$ cat config.mk
export PLATFORM = asap7
export DESIGN_NAME = mlp_layer_sequencer
export DESIGN_NICKNAME = d
export VERILOG_FILES = /design/src/rtl/mlp_layer_sequencer.sv
export SDC_FILE = /design/constraint.sdc
export NUM_CORES = 1
export LEC_CHECK = 0
export BUFFER_PORTS_ARGS = -buffer_cell BUFx4_ASAP7_75t_R
export CORE_ASPECT_RATIO = 0.6
export CORE_MARGIN = 2
export CORE_UTILIZATION = 40
export CORNER = TC
export CTS_CLUSTER_SIZE = 28
export DETAILED_ROUTE_END_ITERATION = 7
export GPL_TIMING_DRIVEN = 0
export PLACE_DENSITY = 0.65
export SLEW_MARGIN = 20
export SYNTH_ARGS = -nofsm -noshare
export SYNTH_HDL_FRONTEND = slang
export SYNTH_SLANG_ARGS = --single-unit
export TNS_END_PERCENT = 30
$ cat constraint.sdc
# times in ps, capacitances in fF
create_clock -name clk -period 370 [get_ports clk]
set_input_delay 55.5 -clock clk [delete_from_list [all_inputs] [get_ports clk]]
set_output_delay 55.5 -clock clk [all_outputs]
set_load 0.5 [all_outputs]
$ cat src/rtl/mlp_layer_sequencer.sv
// Purpose : time-multiplexes one shared MAC across every neuron of a dense MLP layer.
// Latency : one neuron every 3 cycles plus the MAC latency (7 cycles with a 4-cycle MAC); results are registered.
// Backpres: none; start is ignored while busy, and a silent MAC is aborted by a watchdog.
//
// Ports:
//   clk, reset_n                  clock and async active-low reset
//   start, x_in                   layer start request and the layer input vector (latched on accept)
//   busy, err                     layer in progress / sticky MAC-timeout flag
//   w_rd_en, w_rd_addr            weight-memory read strobe and neuron index
//   w_rd_data, b_rd_data          weight row and bias, valid one cycle after w_rd_en
//   mac_start, mac_x,
//   mac_weights, mac_bias         MAC launch pulse and its registered operands
//   mac_output, mac_done          MAC result and its completion pulse
//   y_valid, y_idx, y_data        one registered result per neuron
//   layer_done                    pulses with the last y_valid of the layer
module mlp_layer_sequencer #(
    parameter int NUM_FEATURES  = 4,
    parameter int NUM_NEURONS   = 8,
    parameter int FP_TOTAL_BITS = 16,
    parameter int FP_FRAC_BITS  = 8,
    parameter int RELU_EN       = 1,
    parameter int MAC_TIMEOUT   = 15,
    localparam int IDX_W = (NUM_NEURONS > 1) ? $clog2(NUM_NEURONS) : 1
) (
    input  logic                                              clk,
    input  logic                                              reset_n,
    input  logic                                              start,
    input  logic signed [NUM_FEATURES-1:0][FP_TOTAL_BITS-1:0] x_in,
    output logic                                              busy,
    output logic                                              w_rd_en,
    output logic        [IDX_W-1:0]                           w_rd_addr,
    input  logic signed [NUM_FEATURES-1:0][FP_TOTAL_BITS-1:0] w_rd_data,
    input  logic signed [FP_TOTAL_BITS-1:0]                   b_rd_data,
    output logic                                              mac_start,
    output logic signed [NUM_FEATURES-1:0][FP_TOTAL_BITS-1:0] mac_x,
    output logic signed [NUM_FEATURES-1:0][FP_TOTAL_BITS-1:0] mac_weights,
    output logic signed [FP_TOTAL_BITS-1:0]                   mac_bias,
    input  logic signed [FP_TOTAL_BITS-1:0]                   mac_output,
    input  logic                                              mac_done,
    output logic                                              y_valid,
    output logic        [IDX_W-1:0]                           y_idx,
    output logic signed [FP_TOTAL_BITS-1:0]                   y_data,
    output logic                                              layer_done,
    output logic                                              err
);

    // The fractional width only describes the Q format the MAC works in;
    // this block never rescales, so it is just sanity-checked here.
    if (NUM_NEURONS < 1 || MAC_TIMEOUT < 1 ||
        FP_FRAC_BITS < 0 || FP_FRAC_BITS >= FP_TOTAL_BITS) begin : g_bad_params
        $error("mlp_layer_sequencer: illegal parameter combination");
    end

    localparam int WD_W = (MAC_TIMEOUT > 1) ? $clog2(MAC_TIMEOUT + 1) : 1;
    localparam logic [IDX_W-1:0] LAST_N  = IDX_W'(NUM_NEURONS - 1);
    localparam logic [WD_W-1:0]  WD_LAST = WD_W'(MAC_TIMEOUT - 1);

    typedef enum logic [2:0] {
        IDLE,
        FETCH,
        LOAD,
        RUN,
        WAIT
    } state_t;

    state_t           state;
    state_t           state_nxt;
    logic [IDX_W-1:0] n;
    logic [WD_W-1:0]  wd;
    logic             end_pulse;   // high in the cycle after a layer finishes or aborts
    logic             accept;
    logic             take;
    logic             timeout;
    logic             last_n;

    assign last_n = (n == LAST_N);

    always_ff @(posedge clk or negedge reset_n) begin
        if (!reset_n) begin
            state <= IDLE;
        end else begin
            state <= state_nxt;
        end
    end

    always_comb begin
        state_nxt = state;
        accept    = 1'b0;
        take      = 1'b0;
        timeout   = 1'b0;
        case (state)
            IDLE: begin
                // The cycle carrying layer_done / the abort is already IDLE,
                // but a start arriving alongside it is still treated as too early.
                if (start && !end_pulse) begin
                    accept    = 1'b1;
                    state_nxt = FETCH;
                end
            end
            FETCH: state_nxt = LOAD;
            LOAD:  state_nxt = RUN;
            RUN:   state_nxt = WAIT;
            WAIT: begin
                // A done arriving on the final watchdog cycle still counts.
                if (mac_done) begin
                    take      = 1'b1;
                    state_nxt = last_n ? IDLE : FETCH;
                end else if (wd == WD_LAST) begin
                    timeout   = 1'b1;
                    state_nxt = IDLE;
                end
            end
            default: state_nxt = IDLE;
        endcase
    end

    assign busy      = (state != IDLE);
    assign w_rd_en   = (state == FETCH);
    assign w_rd_addr = (state == FETCH) ? n : '0;
    assign mac_start = (state == RUN);

    always_ff @(posedge clk or negedge reset_n) begin
        if (!reset_n) begin
            mac_x       <= '0;
            mac_weights <= '0;
            mac_bias    <= '0;
            n           <= '0;
            wd          <= '0;
            err         <= 1'b0;
            y_valid     <= 1'b0;
            y_idx       <= '0;
            y_data      <= '0;
            layer_done  <= 1'b0;
            end_pulse   <= 1'b0;
        end else begin
            y_valid    <= take;
            layer_done <= take && last_n;
            end_pulse  <= (take && last_n) || timeout;

            if (accept) begin
                mac_x <= x_in;
                n     <= '0;
                err   <= 1'b0;
            end

            if (state == LOAD) begin
                mac_weights <= w_rd_data;
                mac_bias    <= b_rd_data;
            end

            if (state == RUN) begin
                wd <= '0;
            end else if (state == WAIT) begin
                wd <= wd + 1'b1;
            end

            if (take) begin
                // ReLU only inspects the sign bit; the value is otherwise untouched.
                y_data <= (RELU_EN != 0 && mac_output[FP_TOTAL_BITS-1]) ? '0 : mac_output;
                y_idx  <= n;
                if (!last_n) begin
                    n <= n + 1'b1;
                end
            end

            if (timeout) begin
                err <= 1'b1;
            end
        end
    end

endmodule

$ cat asap7_excerpts/config.mk
# Some lines of asap7/config.mk
# A value set with ?= is a default, which the design's own settings replace.
export DONT_USE_CELLS          = *x1p*_ASAP7* *xp*_ASAP7*
export DONT_USE_CELLS          += SDF* ICG*
export MIN_ROUTING_LAYER       ?= M2
export MIN_CLK_ROUTING_LAYER   ?= M4
export MAX_ROUTING_LAYER       ?= M7
$ cat asap7_excerpts/tech.lef
# Some lines of asap7/lef/asap7_tech_1x_201209.lef
LAYER M2
  TYPE ROUTING ;
  DIRECTION HORIZONTAL ;
  WIDTH 0.018 ;
  PITCH 0.045 0.036 ;
END M2
LAYER M3
  TYPE ROUTING ;
  DIRECTION VERTICAL ;
  PITCH 0.036 ;
  WIDTH 0.018 ;
END M3
LAYER M4
  TYPE ROUTING ;
  DIRECTION HORIZONTAL ;
  PITCH 0.048 ;
  WIDTH 0.024 ;
END M4
LAYER M5
  TYPE ROUTING ;
  DIRECTION VERTICAL ;
  PITCH 0.048 ;
  WIDTH 0.024 ;
END M5
LAYER M6
  TYPE ROUTING ;
  DIRECTION HORIZONTAL ;
  PITCH 0.064 ;
  WIDTH 0.032 ;
END M6
LAYER M7
  TYPE ROUTING ;
  DIRECTION VERTICAL ;
  PITCH 0.064 ;
  WIDTH 0.032 ;
  TYPE ROUTING ;
  DIRECTION VERTICAL ;
END M7
# Some lines of asap7/lef/asap7sc7p5t_28_R_1x_220121a.lef
SITE asap7sc7p5t
  CLASS CORE ;
  SIZE 0.054 BY 0.270 ;
END asap7sc7p5t
$ cat asap7_excerpts/setRC.tcl
# Some lines of asap7/setRC.tcl
# Resistance in kohm and capacitance in fF, per um of wire. Final timing uses extracted values instead.
set_layer_rc -layer M2 -resistance 4.62311E-02 -capacitance 1.84542E-01
set_layer_rc -layer M3 -resistance 3.63251E-02 -capacitance 1.53955E-01
set_layer_rc -layer M4 -resistance 2.03083E-02 -capacitance 1.89434E-01
set_layer_rc -layer M5 -resistance 1.93005E-02 -capacitance 1.71593E-01
set_layer_rc -layer M6 -resistance 1.18619E-02 -capacitance 1.76146E-01
set_layer_rc -layer M7 -resistance 1.25311E-02 -capacitance 1.47030E-01
set_wire_rc -signal -resistance 3.23151E-02 -capacitance 1.73323E-01
set_wire_rc -clock -resistance 5.13971E-02 -capacitance 1.44549E-01
$ cat asap7_excerpts/cells.lib
/* Parts of the Liberty data used for synthesis and timing (excerpt, values as in the source). It
   holds, for a selection of cell families, the type with the most instances after synthesis of the
   first run. It also covers part of the worst setup path after layout of the first run. Delay
   tables are given for some arcs of that path. All files have the units and conditions of the
   first. Everything else is left out. */
/* asap7/lib/NLDM/asap7sc7p5t_INVBUF_RVT_TT_nldm_220122.lib.gz */
library (asap7sc7p5t_INVBUF_RVT_TT_nldm_211120) {
  delay_model : table_lookup;
  capacitive_load_unit (1,ff);
  leakage_power_unit : "1pW";
  time_unit : "1ps";
  voltage_unit : "1V";
  nom_temperature : 25;
  nom_voltage : 0.7;
  operating_conditions (PVT_0P7V_25C) {
    process : 1;
    temperature : 25;
    voltage : 0.7;
  }
  lu_table_template (delay_template_7x7_x1) {
    variable_1 : input_net_transition;
    variable_2 : total_output_net_capacitance;
  }
  cell (BUFx4_ASAP7_75t_R) {
    area : 0.10206;
    pin (Y) {
      direction : output;
      function : "A";
      timing () {
        related_pin : "A";
        timing_sense : positive_unate;
        timing_type : combinational;
        cell_rise (delay_template_7x7_x1) {
          index_1 ("5, 10, 20, 40, 80, 160, 320");
          index_2 ("2.88, 5.76, 11.52, 23.04, 46.08, 92.16, 184.32");
          values ( \
            "23.7587, 27.5835, 34.109, 46.0553, 69.2477, 115.287, 207.132", \
            "25.4088, 29.4016, 35.8348, 47.7925, 71.0026, 117.017, 208.998", \
            "28.9771, 32.7854, 39.2986, 51.2578, 74.4463, 120.468, 212.361", \
            "35.6106, 39.4194, 45.9622, 57.8366, 80.9503, 126.823, 218.753", \
            "45.6689, 49.6695, 56.3117, 68.2579, 91.2404, 137.248, 229.125", \
            "59.2667, 63.6185, 70.3686, 82.6114, 105.562, 151.419, 242.973", \
            "76.7032, 81.6944, 89.2514, 101.57, 124.54, 170.265, 262.29" \
          );
        }
      }
    }
    pin (A) {
      direction : input;
      capacitance : 0.538751;
    }
  }
  cell (INVx1_ASAP7_75t_R) {
    area : 0.04374;
    leakage_power () {
      value : 51.1588;
    }
    pin (Y) {
      direction : output;
      function : "!A";
    }
    pin (A) {
      direction : input;
      capacitance : 0.619928;
    }
  }
}
/* asap7/lib/NLDM/asap7sc7p5t_OA_RVT_TT_nldm_211120.lib.gz */
library (asap7sc7p5t_OA_RVT_TT_nldm_211120) {
  cell (OA21x2_ASAP7_75t_R) {
    area : 0.10206;
    leakage_power () {
      value : 177.822;
    }
    pin (Y) {
      direction : output;
      function : "(A1 * B) + (A2 * B)";
    }
    pin (A1) {
      direction : input;
      capacitance : 0.554684;
    }
    pin (A2) {
      direction : input;
      capacitance : 0.584891;
    }
    pin (B) {
      direction : input;
      capacitance : 0.572654;
    }
  }
}
/* asap7/lib/NLDM/asap7sc7p5t_SEQ_RVT_TT_nldm_220123.lib */
library (asap7sc7p5t_SEQ_RVT_TT_nldm_220123) {
  lu_table_template (delay_template_7x7) {
    variable_1 : input_net_transition;
    variable_2 : total_output_net_capacitance;
  }
  cell (DFFASRHQNx1_ASAP7_75t_R) {
    area : 0.37908;
    leakage_power () {
      value : 288.555;
    }
    pin (QN) {
      direction : output;
      function : "IQN";
      timing () {
        related_pin : "CLK";
        timing_sense : non_unate;
        timing_type : rising_edge;
        cell_rise (delay_template_7x7) {
          index_1 ("5, 10, 20, 40, 80, 160, 320");
          index_2 ("0.72, 1.44, 2.88, 5.76, 11.52, 23.04, 46.08");
          values ( \
            "51.286, 56.4726, 65.0016, 79.1087, 103.387, 149.391, 240.437", \
            "53.0107, 58.1956, 66.7304, 80.8384, 105.117, 151.12, 242.151", \
            "56.3661, 61.5683, 70.0939, 84.197, 108.496, 154.343, 245.679", \
            "61.9452, 67.1315, 75.668, 89.7751, 114.05, 160.054, 251.087", \
            "69.8395, 75.034, 83.5705, 97.6775, 121.97, 167.944, 259.157", \
            "80.5917, 85.7686, 94.3048, 108.414, 132.658, 178.637, 269.669", \
            "94.6007, 99.7828, 108.309, 122.414, 146.703, 192.672, 283.54" \
          );
        }
      }
    }
    pin (CLK) {
      direction : input;
      capacitance : 0.462899;
    }
    pin (D) {
      direction : input;
      capacitance : 0.561679;
    }
    pin (RESETN) {
      direction : input;
      capacitance : 0.73979;
    }
    pin (SETN) {
      direction : input;
      capacitance : 1.07945;
    }
    ff (IQN,IQNN) {
      clear : "!SETN";
      clocked_on : "CLK";
      next_state : "!D";
      preset : "!RESETN";
    }
  }
}
/* asap7/lib/NLDM/asap7sc7p5t_SIMPLE_RVT_TT_nldm_211120.lib.gz */
library (asap7sc7p5t_SIMPLE_RVT_TT_nldm_211120) {
  lu_table_template (delay_template_7x7_x1) {
    variable_1 : input_net_transition;
    variable_2 : total_output_net_capacitance;
  }
  cell (AND2x2_ASAP7_75t_R) {
    area : 0.08748;
    leakage_power () {
      value : 149.786;
    }
    pin (Y) {
      direction : output;
      function : "(A * B)";
    }
    pin (A) {
      direction : input;
      capacitance : 0.483326;
    }
    pin (B) {
      direction : input;
      capacitance : 0.526322;
    }
  }
  cell (NOR2x1_ASAP7_75t_R) {
    area : 0.08748;
    pin (Y) {
      direction : output;
      function : "(!A * !B)";
      timing () {
        related_pin : "B";
        timing_sense : negative_unate;
        timing_type : combinational;
        cell_rise (delay_template_7x7_x1) {
          index_1 ("5, 10, 20, 40, 80, 160, 320");
          index_2 ("0.72, 1.44, 2.88, 5.76, 11.52, 23.04, 46.08");
          values ( \
            "8.21993, 11.1629, 16.8677, 28.0452, 50.4656, 95.2178, 184.709", \
            "9.71345, 12.7294, 18.3724, 29.6078, 52.0548, 96.8005, 186.4", \
            "12.2779, 15.8252, 21.623, 32.8967, 55.2697, 99.886, 189.438", \
            "15.6756, 20.4139, 27.8606, 39.4473, 61.8779, 106.531, 195.971", \
            "19.9003, 26.358, 36.3008, 51.8688, 75.5422, 120.47, 208.914", \
            "25.2662, 33.8815, 47.4124, 68.0857, 99.8104, 147.629, 237.408", \
            "31.9081, 43.0836, 61.2083, 89.1961, 132.093, 195.567, 292.277" \
          );
        }
      }
    }
    pin (A) {
      direction : input;
      capacitance : 1.00136;
    }
    pin (B) {
      direction : input;
      capacitance : 1.01718;
    }
  }
  cell (OR3x1_ASAP7_75t_R) {
    area : 0.08748;
    leakage_power () {
      value : 98.7865;
    }
    pin (Y) {
      direction : output;
      function : "(A) + (B) + (C)";
    }
    pin (A) {
      direction : input;
      capacitance : 0.591509;
    }
    pin (B) {
      direction : input;
      capacitance : 0.553062;
    }
    pin (C) {
      direction : input;
      capacitance : 0.553348;
    }
  }
}
# [Use of the excerpt's cells after synthesis of the first run]
[synth_cells_by_type] cell="INVx1" n=192 total_area_um2=8.398
[synth_cells_by_type] cell="DFFASRHQNx1" n=176 total_area_um2=66.718
[synth_cells_by_type] cell="OR3x1" n=84 total_area_um2=7.348
[synth_cells_by_type] cell="OA21x2" n=83 total_area_um2=8.471
[synth_cells_by_type] cell="AND2x2" n=64 total_area_um2=5.599
[synth_cells_by_type] cell="NOR2x1" n=7 total_area_um2=0.612
[synth_cells_by_type] cell="other types (29)" n=189 total_area_um2=19.479
[synth_cells_by_type] cell="total" n=795 total_area_um2=116.625

# [Worst setup path after layout of the first run, arc by arc]
# With extracted wires. A load is pins plus wire; the timer also models wire resistance, so a delay can differ from the table's value at that load.
[layout_path_start] path_kind="flip-flop to output port" launch_clk_at_ps=77.4
[layout_path_arcs] cell="DFFASRHQNx1" pins="CLK -> QN" edges="rise -> rise" wire_delay_in_ps=0.0 in_slew_ps=12.4 fanout=4 load_fF=3.46 cell_delay_ps=70.3
[layout_path_arcs] cell="INVx2" pins="A -> Y" edges="rise -> fall" wire_delay_in_ps=0.2 in_slew_ps=45.0 fanout=5 load_fF=3.59 cell_delay_ps=19.5
[layout_path_arcs] cell="BUFx2" pins="A -> Y" edges="fall -> fall" wire_delay_in_ps=0.6 in_slew_ps=23.3 fanout=10 load_fF=7.26 cell_delay_ps=35.1
[layout_path_arcs] cell="OR3x2" pins="B -> Y" edges="fall -> fall" wire_delay_in_ps=0.4 in_slew_ps=30.7 fanout=5 load_fF=5.91 cell_delay_ps=51.0
[layout_path_arcs] cell="NOR2x1" pins="B -> Y" edges="fall -> rise" wire_delay_in_ps=1.2 in_slew_ps=31.2 fanout=1 load_fF=0.70 cell_delay_ps=14.1
[layout_path_arcs] cell="BUFx4" pins="A -> Y" edges="rise -> rise" wire_delay_in_ps=0.1 in_slew_ps=16.4 fanout=1 load_fF=1.24 cell_delay_ps=25.5
[layout_path_end] arrival_time_ps=295.5 t_required_ps=314.5 path_slack_ps=19.0

==> results of run 1 <==
layout make-up:
| type | count | area, sq um | area share (%) |
|---|---|---|---|
| tap | 96 | 2.80 | 1.65 |
| tie | 177 | 7.74 | 4.57 |
| clock buffer | 27 | 6.63 | 3.92 |
| timing repair buffer | 341 | 35.4 | 20.9 |
| multi-input combinational | 372 | 36.7 | 21.7 |
| buffer | 52 | 4.64 | 2.74 |
| inverter | 193 | 8.50 | 5.02 |
| clock inverter | 3 | 0.248 | 0.146 |
| sequential | 176 | 66.7 | 39.4 |
path summary, 6_finish.rpt:
kind                                end  slack (ps)  cells after the start
setup / recovery           w_rd_addr[2]          19                      5
hold / removal                mac_x[36]          10                      2
hold reg to reg              y_data[13]          56                      1
setup reg to reg              y_data[5]         105                      8
min in group asynchronous   mac_bias[2]          14                      3
max in group asynchronous     mac_x[47]         228                      4
cells by family after synthesis:
kind of cell	after synthesis
buf+inv	245
flops	176
xor+xnor	1
simple gates	194
compound gates	177
other cells	2
cell usage in the layout, fill, tap and decap left out, drive strengths merged, types with 2 or more instances in the layout:
master / n
AOI21: 4
OAI21: 18
NAND2: 3
AND3: 3
AO21: 64
OR5: 16
OA21: 83
AND5: 6
NOR2: 7
BUF: 420
OR3: 84
AND2: 64
AO22: 2
OR2: 4
OR4: 4
AND4: 2
TIEHI: 176
INV: 196
DFFASRHQN: 176
registers in the layout, indices dropped and copies added (netlist names):
| signal | cells |
|---|---|
| layer_done | 1 |
| end_pulse | 1 |
| state | 3 |
| err | 1 |
| wd | 4 |
| mac_x | 64 |
| y_idx | 3 |
| mac_weights | 64 |
| y_data | 15 |
| y_valid | 1 |
| mac_bias | 16 |
| n | 3 |
power groups by stage:
stage	sequential (mW)	clock [mW]	combinational (mW)
5_1_grt	1.06	0.623	1.68
4_1_cts	1.05	0.603	1.61
6_report	1.05	0.596	1.60
3_5_place_dp	1.06	0	1.60
3_3_place_gp	1.06	0	1.59
2_1_floorplan	1.05	0	0.932
per-layer routing:
layer / global-route usage, % / routed length [um]
M2: 18.8 / 1170
M3: 15.3 / 1410
M4: 4.64 / 397
M5: 6.94 / 463
M6: 0 / 0
M7: 0 / 0
through the flow:
stage,setup slack [ps],utilization [%]
after global routing,7.75,59.5
after CTS,2.17,59.5
after floorplan,124,-
after global placement,84.9,56.6
after detailed placement,81.1,56.9
final,19.0,59.5
timing repair:
| item | CTS | global route |
|---|---|---|
| gates cloned | 0 | 0 |
| hold buffers | 3 | 0 |
| setup buffers | 2 | 0 |
| setup endpoints to repair | 4 | 4 |
| gates resized for setup | 0 | 2 |
| endpoints found under the hold margin | 57 | 0 |
==> impl_metrics.yaml, run 1 <==
run_status:
  status: "finished clean"
grt:
  overflow: 0
  grt_max_degree: 69
  grt.total_usage_pct: 9.12
  grt_pass1_wl_um: 5000
  grt_pass1_vias: 8251
final_layout:
  syn_to_final_growth_pct: 45.2
  drive_gt1_share_pct: 46.7
  fillers: 1558
  diodes: 0
  instances_no_fill: 1437
  fin_area_sq_um: 169
  fin_nets: 1494
yosys:
  synth_fa_ha_area_share_pct: 0
  synth-seq-cells: 176
  synth-xor-area-share_pct: 0.138
  synth_comb_area_leader: "compound AO/OA/AOI/OAI gates"
  yosys_warnings: 1
  synthTopCellsByArea: "DFFASRHQNx1, OA21x2, INVx1, OR3x1, AND2x2"
  avgSynthCellArea_sq_um: 0.147
  synth.most_common_cell: "INVx1"
  synthSimpleGateAreaFrac_pct: 15.5
  yosys.area.top_type: "DFFASRHQNx1"
  async_flop_share_pct: 100
  synthesis.area_sq_um: 117
  synth_cells: 795
  ys_seq_area_share_pct: 57.2
  synth_top_area_share_pct: 57.2
  synth.distinct_cells: 35
  ys.flop_type: "DFFASRHQNx1"
  synth_compound_area_share_pct: 15.8
  synth_commonest_cells: "INVx1, DFFASRHQNx1, OR3x1"
timing:
  period_share_pct: 94.9
  fin_skew_ps: 6.09
  final_max_slew_viol_count: 0
  max_slew_margin_pct: 62.4
  layout_min_cycle_time_ps: 351
  rsz0062_at_grt: "false"
  finalHoldViolCount: 0
  holdWs_ps: 9.66
  fmax_mhz: 2850
  setup_tns_ps: 0
  tightest_slew_ps: 120
  setup_viol: 0
drt:
  antenna_left: 0
  viasPerCell: 6.42
  vias: 9229
  wl_um: 3450
  drc: 0
  drt_iter0_markers: 196
  post_drt_wl_per_cell_um: 2.40
  drt-pass1-iter-count: 3
power_and_ir_drop:
  sw_frac_of_total_pct: 30.9
  power_mw: 3.24
  vdd_drop_max_mv: 10.8
  combPwrFrac_pct: 49.3
  powerDensity_nw_per_um2: 19100
  p_int_mw: 2.24
  p_switching_mw: 1.00
  clock_power_share_pct: 18.4
  p_leak_nw: 134
  seq_power_share_pct: 32.3
floorplan:
  initial_core_util_pct: 40.9
  die_h_um: 17.2
  core_area_sq_um: 285
  ios: 336
  std_cell_rows: 48
  fp.dieW_um: 26.0
  die-area_sq_um: 449
placement:
  hpwl_um: 2760
  io_buffer_count: 334
  dpl_cell_area_sq_um: 162
  place.gp.congestion: 0.579
  placed_cells: 1402
setup_path:
  critPathBufInv: 3
  critPathLaunch: "state[1]"
  cp.arrival_ps: 296
  r2r_start: "state[0]"
  slowest_delay_ps: 70
  critPathLaunchType: "register"
  cp_slowest_cell: "DFFASRHQNx1"
  cp_data_required_time_ps: 315
  cp_top_family: "buffers and inverters"
  cp_max_fo: 10
  crit_chain: "INVx2, BUFx2, OR3x2, NOR2x1, BUFx4"
  critical_path_class: "reg2out"
  worstSetupEndpointType: "output pin"
clocking:
  numClockSinks: 176
  cts_max_path_buffers: 2
  clk_pin_slew_ps: 12
  numCtsBuffers: 17
  cts-root-buf: "BUFx8"
  clk_latency_ps: 79
  cts_tree: "built"
  cts-htree-levels: 4
hold_path:
  min_path_type: "in2reg"
  worstHoldStart: "x_in[36]"
job:
  maxCapViolations: 0
No activity file was read; power rests on OpenSTA's default activity.
==> run 2, diff against run 1 <==
--- a/config.mk
+++ b/config.mk
@@ -7,7 +7,7 @@
 export LEC_CHECK = 0
 export BUFFER_PORTS_ARGS = -buffer_cell BUFx4_ASAP7_75t_R
 export CORE_ASPECT_RATIO = 0.6
-export CORE_MARGIN = 2
+export CORE_MARGIN = 1.5
 export CORE_UTILIZATION = 40
 export CORNER = TC
 export CTS_CLUSTER_SIZE = 28
==> run 2 against run 1 <==
- clock power up 3%
- utilization up 0.12 points
- hold slack worse by 4.5 ps
- sequential cell count unchanged
- clock skew up 0.46 ps
- sequential share of layout area down 0.18 points
- final cell count up 0.21%
- die area down 9.4%
- largest power group unchanged
==> impl_metrics.yaml, run 2 (synthesis gave the netlist of run 1 again) <==
clocking:
  cts_max_path_buffers: 2
  cts_tree: "built"
  clk_latency_ps: 80
  cts-htree-levels: 4
  cts-root-buf: "BUFx8"
  numCtsBuffers: 17
  numClockSinks: 176
  clk_pin_slew_ps: 13
grt:
  overflow: 0
  grt_max_degree: 65
  grt_pass1_vias: 8489
  grt.total_usage_pct: 9.83
  grt_pass1_wl_um: 4910
floorplan:
  ios: 336
  fp.dieW_um: 25.0
  die_h_um: 16.2
  die-area_sq_um: 406
  std_cell_rows: 48
  initial_core_util_pct: 40.8
  core_area_sq_um: 286
timing:
  rsz0062_at_grt: "false"
  tightest_slew_ps: 146
  setup_viol: 0
  layout_min_cycle_time_ps: 353
  max_slew_margin_pct: 54.2
  final_max_slew_viol_count: 0
  fin_skew_ps: 6.54
  setup_tns_ps: 0
  fmax_mhz: 2830
  fin_ws_ps: 17.2
  finalHoldViolCount: 0
  period_share_pct: 95.4
placement:
  io_buffer_count: 334
  dpl_cell_area_sq_um: 163
  hpwl_um: 2610
  place_ws_ps: 82.6
  placed_cells: 1403
  place.gp.congestion: 0.566
final_layout:
  diodes: 0
  instances_no_fill: 1440
  drive_gt1_share_pct: 46.8
  final_common_cell: "BUFx4"
  fin_area_sq_um: 170
  syn_to_final_growth_pct: 45.9
  fin_nets: 1495
  layout_common_cells: "BUFx4, INVx1, DFFASRHQNx1, TIEHIx1"
  reg.largest.list: "mac_weights (64), mac_x (64), mac_bias (16)"
setup_path:
  cp_max_fo: 10
  worstSetupEndpointType: "output pin"
  cp.arrival_ps: 297
  cp_data_required_time_ps: 315
  critical_path_class: "reg2out"
  critPathLaunchType: "register"
  r2r_slack_ps: 106
power_and_ir_drop:
  vdd_drop_max_mv: 9.69
  p_leak_nw: 135
  power_mw: 3.25
  powerDensity_nw_per_um2: 19100
drt:
  vias: 9221
  drt-pass1-iter-count: 4
  drc: 0
  antenna_left: 0
  wl_um: 3320
  drt_iter0_markers: 177
  viasPerCell: 6.40
  post_drt_wl_per_cell_um: 2.31
job:
  maxCapViolations: 0
hold_path:
  min_path_type: "in2async"
run_status:
  status: "finished clean"
run 2: critical path: stages, from the launching register on:
cell and delay (ps):
DFFASRHQNx1 71, INVx2 19, BUFx2 35, OR3x2 51, NOR2x1 13, BUFx4 26
run 2: repair_timing:
action                                  4_1_cts  5_1_grt
hold buffers                                  3        0
pin swaps                                     0        0
hold endpoints to repair                     30        0
resized for setup                             0        2
endpoints found under the setup margin        4        4
setup buffers                                 2        0
run 2: power by group:
part	total [mW]	switching, mW	internal, mW
combinational	1.59	0.672	0.920
sequential	1.05	0.0984	0.947
clock	0.615	0.235	0.380
run 2: final timing paths:
| check | end | startpoint | cells after the start |
|---|---|---|---|
| max | w_rd_addr[0] | state[1] | 5 |
| min | mac_x[25] | reset_n | 3 |
| max reg2reg | mac_weights[32] | state[1] | 4 |
| min reg2reg | y_data[10] | y_data[10] | 1 |
| max in group asynchronous | mac_x[1] | reset_n | 4 |
| min in group clk | mac_x[36] | x_in[36] | 2 |
run 2: metal layers:
layer,up-vias,global-route usage [%],wire (um)
M3,637,17.1,1400
M4,274,4.96,380
M1,3398,-,-
M2,4912,21.5,1190
M7,-,0,0
M5,0,5.53,344
M6,0,0,0
run 2: cell type report:
class	instances	area [sq um]
flip-flops and latches	176	66.7
well taps	96	2.80
clock buffers	25	6.62
plain buffers	52	4.64
inverters	193	8.50
clock inverters	7	0.539
repair buffers	342	35.9
fillers	1596	115
multi-input cells	372	36.7
tie cells	177	7.74
run 2: metrics by stage:
stage / hold WS [ps] / util [%]
after floorplan: 34.3 / -
after global placement: 56.2 / 56.4
after detailed placement: 56.6 / 56.9
after CTS: 0.837 / 59.6
after global routing: 1.16 / 59.6
final: 5.18 / 59.6
==> run 3, diff against run 2 <==
--- a/config.mk
+++ b/config.mk
@@ -10,10 +10,10 @@
 export CORE_MARGIN = 1.5
 export CORE_UTILIZATION = 40
 export CORNER = TC
+export CTS_BUF_LIST = BUFx8_ASAP7_75t_R
 export CTS_CLUSTER_SIZE = 28
 export DETAILED_ROUTE_END_ITERATION = 7
-export GPL_TIMING_DRIVEN = 0
-export PLACE_DENSITY = 0.65
+export PLACE_DENSITY = 0.68
 export SLEW_MARGIN = 20
 export SYNTH_ARGS = -nofsm -noshare
 export SYNTH_HDL_FRONTEND = slang
==> run 3 against run 2 <==
- first-iteration DRC count grew 23%
- worst setup slack worse by 1.4 ps
- power fell by 9.7%
- die area stayed put
- final cell count is 2.9% lower
- global-route usage fell by 0.42 points
- sequential cell count stayed put
- count of clock-buffer cells in the layout shrank 6
- clock skew down 2.8 ps
- combinational power down 5%
- critical path depth down 1
- utilization down 2.6 points
- largest cell class unchanged
- largest power group unchanged
- highest routed layer unchanged
==> impl_metrics.yaml, run 3 (synthesis gave the netlist of run 1 again) <==
floorplan:
  die_h_um: 16.2
  core_area_sq_um: 286
  die-area_sq_um: 406
  std_cell_rows: 48
  fp.dieW_um: 25.0
  ios: 336
  initial_core_util_pct: 40.8
grt:
  overflow: 0
  grt_pass1_wl_um: 4760
  grt_max_degree: 92
  grt_pass1_vias: 8310
  grt.total_usage_pct: 9.41
setup_path:
  slowest_delay_ps: 87
  critPathLaunchType: "register"
  crit_chain: "INVx1, OR3x1, NOR2x1, BUFx4"
  critical_path_class: "reg2out"
  cp_data_required_time_ps: 315
  cp_top_family: "flip-flops"
  r2r_start: "state[1]"
  r2r_slack_ps: 66
  critPathBufInv: 2
  cp_slowest_cell: "DFFASRHQNx1"
  worstSetupEndpointType: "output pin"
  reg2reg_depth: 4
  cp_max_fo: 7
  cp.arrival_ps: 299
  rr_endpoint: "mac_weights[15]"
drt:
  drc: 0
  vias: 9057
  viasPerCell: 6.48
  post_drt_wl_per_cell_um: 2.27
  drt_iter0_markers: 218
  antenna_left: 0
  wl_um: 3180
  drt-pass1-iter-count: 4
final_layout:
  syn_to_final_growth_pct: 39.6
  final_common_cell: "BUFx4"
  layout_common_cells: "BUFx4, INVx1, DFFASRHQNx1, TIEHIx1, OR3x1"
  reg.largest.list: "mac_weights (64), mac_x (64), mac_bias (16)"
  fin_area_sq_um: 163
  diodes: 0
  fin_nets: 1454
  drive_gt1_share_pct: 44.8
clocking:
  cts_max_path_buffers: 2
  cts-htree-levels: 4
  clk_pin_slew_ps: 18
  clk_latency_ps: 64
  numCtsBuffers: 17
  numClockSinks: 176
  cts-root-buf: "BUFx8"
  cts_tree: "built"
timing:
  setup_viol: 0
  final_max_slew_viol_count: 0
  period_share_pct: 95.7
  finalHoldViolCount: 0
  layout_min_cycle_time_ps: 354
  fin_ws_ps: 15.8
  setup_tns_ps: 0
  rsz0062_at_grt: "false"
  fin_skew_ps: 3.78
  fmax_mhz: 2820
  tightest_slew_ps: 158
  max_slew_margin_pct: 50.6
power_and_ir_drop:
  powerDensity_nw_per_um2: 18000
  power_mw: 2.94
  p_leak_nw: 123
  vdd_drop_max_mv: 9.20
job:
  maxCapViolations: 0
placement:
  place.gp.congestion: 0.563
  place_ws_ps: 65.4
  hpwl_um: 2380
  io_buffer_count: 334
  dpl_cell_area_sq_um: 158
run_status:
  status: "finished clean"
hold_path:
  min_path_type: "in2async"
-- run 3: cell types whose count changed in the layout (fill, tap and decap cells not counted), moves of 2 or more --
| cell | change |
|---|---|
| INVx3 | -2 |
| BUFx8 | +16 |
| INVx1 | +3 |
| INVx2 | +2 |
| BUFx2 | -42 |
| BUFx6f | -3 |
| BUFx10 | -4 |
| BUFx24 | -3 |
| BUFx16f | -16 |
| BUFx3 | +5 |
-- run 3: worst max path at each step --
stage	startpoint	end	slack [ps]	cells past startpoint
finish	state[2]	w_rd_addr[2]	16	4
floorplan	state[0]	w_rd_addr[0]	124	3
CTS	state[2]	w_rd_addr[0]	11	4
detailed placement	state[0]	busy	65	5
global route	state[2]	w_rd_addr[0]	1	4
global placement	state[0]	busy	66	5
-- run 3: cell type report --
| type | instances | area, sq um |
|---|---|---|
| clock buffers | 19 | 3.32 |
| multi-input cells | 372 | 36.7 |
| repair buffers | 353 | 36.2 |
| flip-flops and latches | 176 | 66.7 |
| fillers | 1554 | 123 |
| clock inverters | 12 | 0.846 |
| tie cells | 177 | 7.74 |
| inverters | 193 | 8.49 |
| well taps | 96 | 2.80 |
-- run 3: routing by layer --
| layer | global-route usage [%] | routed length (um) | share of wire [%] |
|---|---|---|---|
| M2 | 19.7 | 1070 | 34 |
| M3 | 16.8 | 1390 | 44 |
| M4 | 4.75 | 392 | 12 |
| M5 | 5.59 | 325 | 10 |
| M6 | 0 | 0 | 0 |
| M7 | 0 | 0 | 0 |
-- run 3: metrics by stage --
stage          hold slack [ps]  instances  utilization, %
2_1_floorplan             34.3        970               -
3_3_place_gp              56.3       1365            55.5
3_5_place_dp              56.3       1365            55.5
4_1_cts                   14.2       1398            57.0
5_1_grt                   12.1       1398            57.0
6_report                  15.6       1398            57.0
-- run 3: where the power goes --
group	switching (mW)	internal [mW]
combinational	0.641	0.865
sequential	0.103	0.944
clock	0.198	0.185
-- run 3: what timing repair did --
action,CTS,global route
setup endpoints to repair,1,0
hold endpoints to repair,7,0
resized for setup,0,0
setup buffers,1,0
hold buffers,1,0
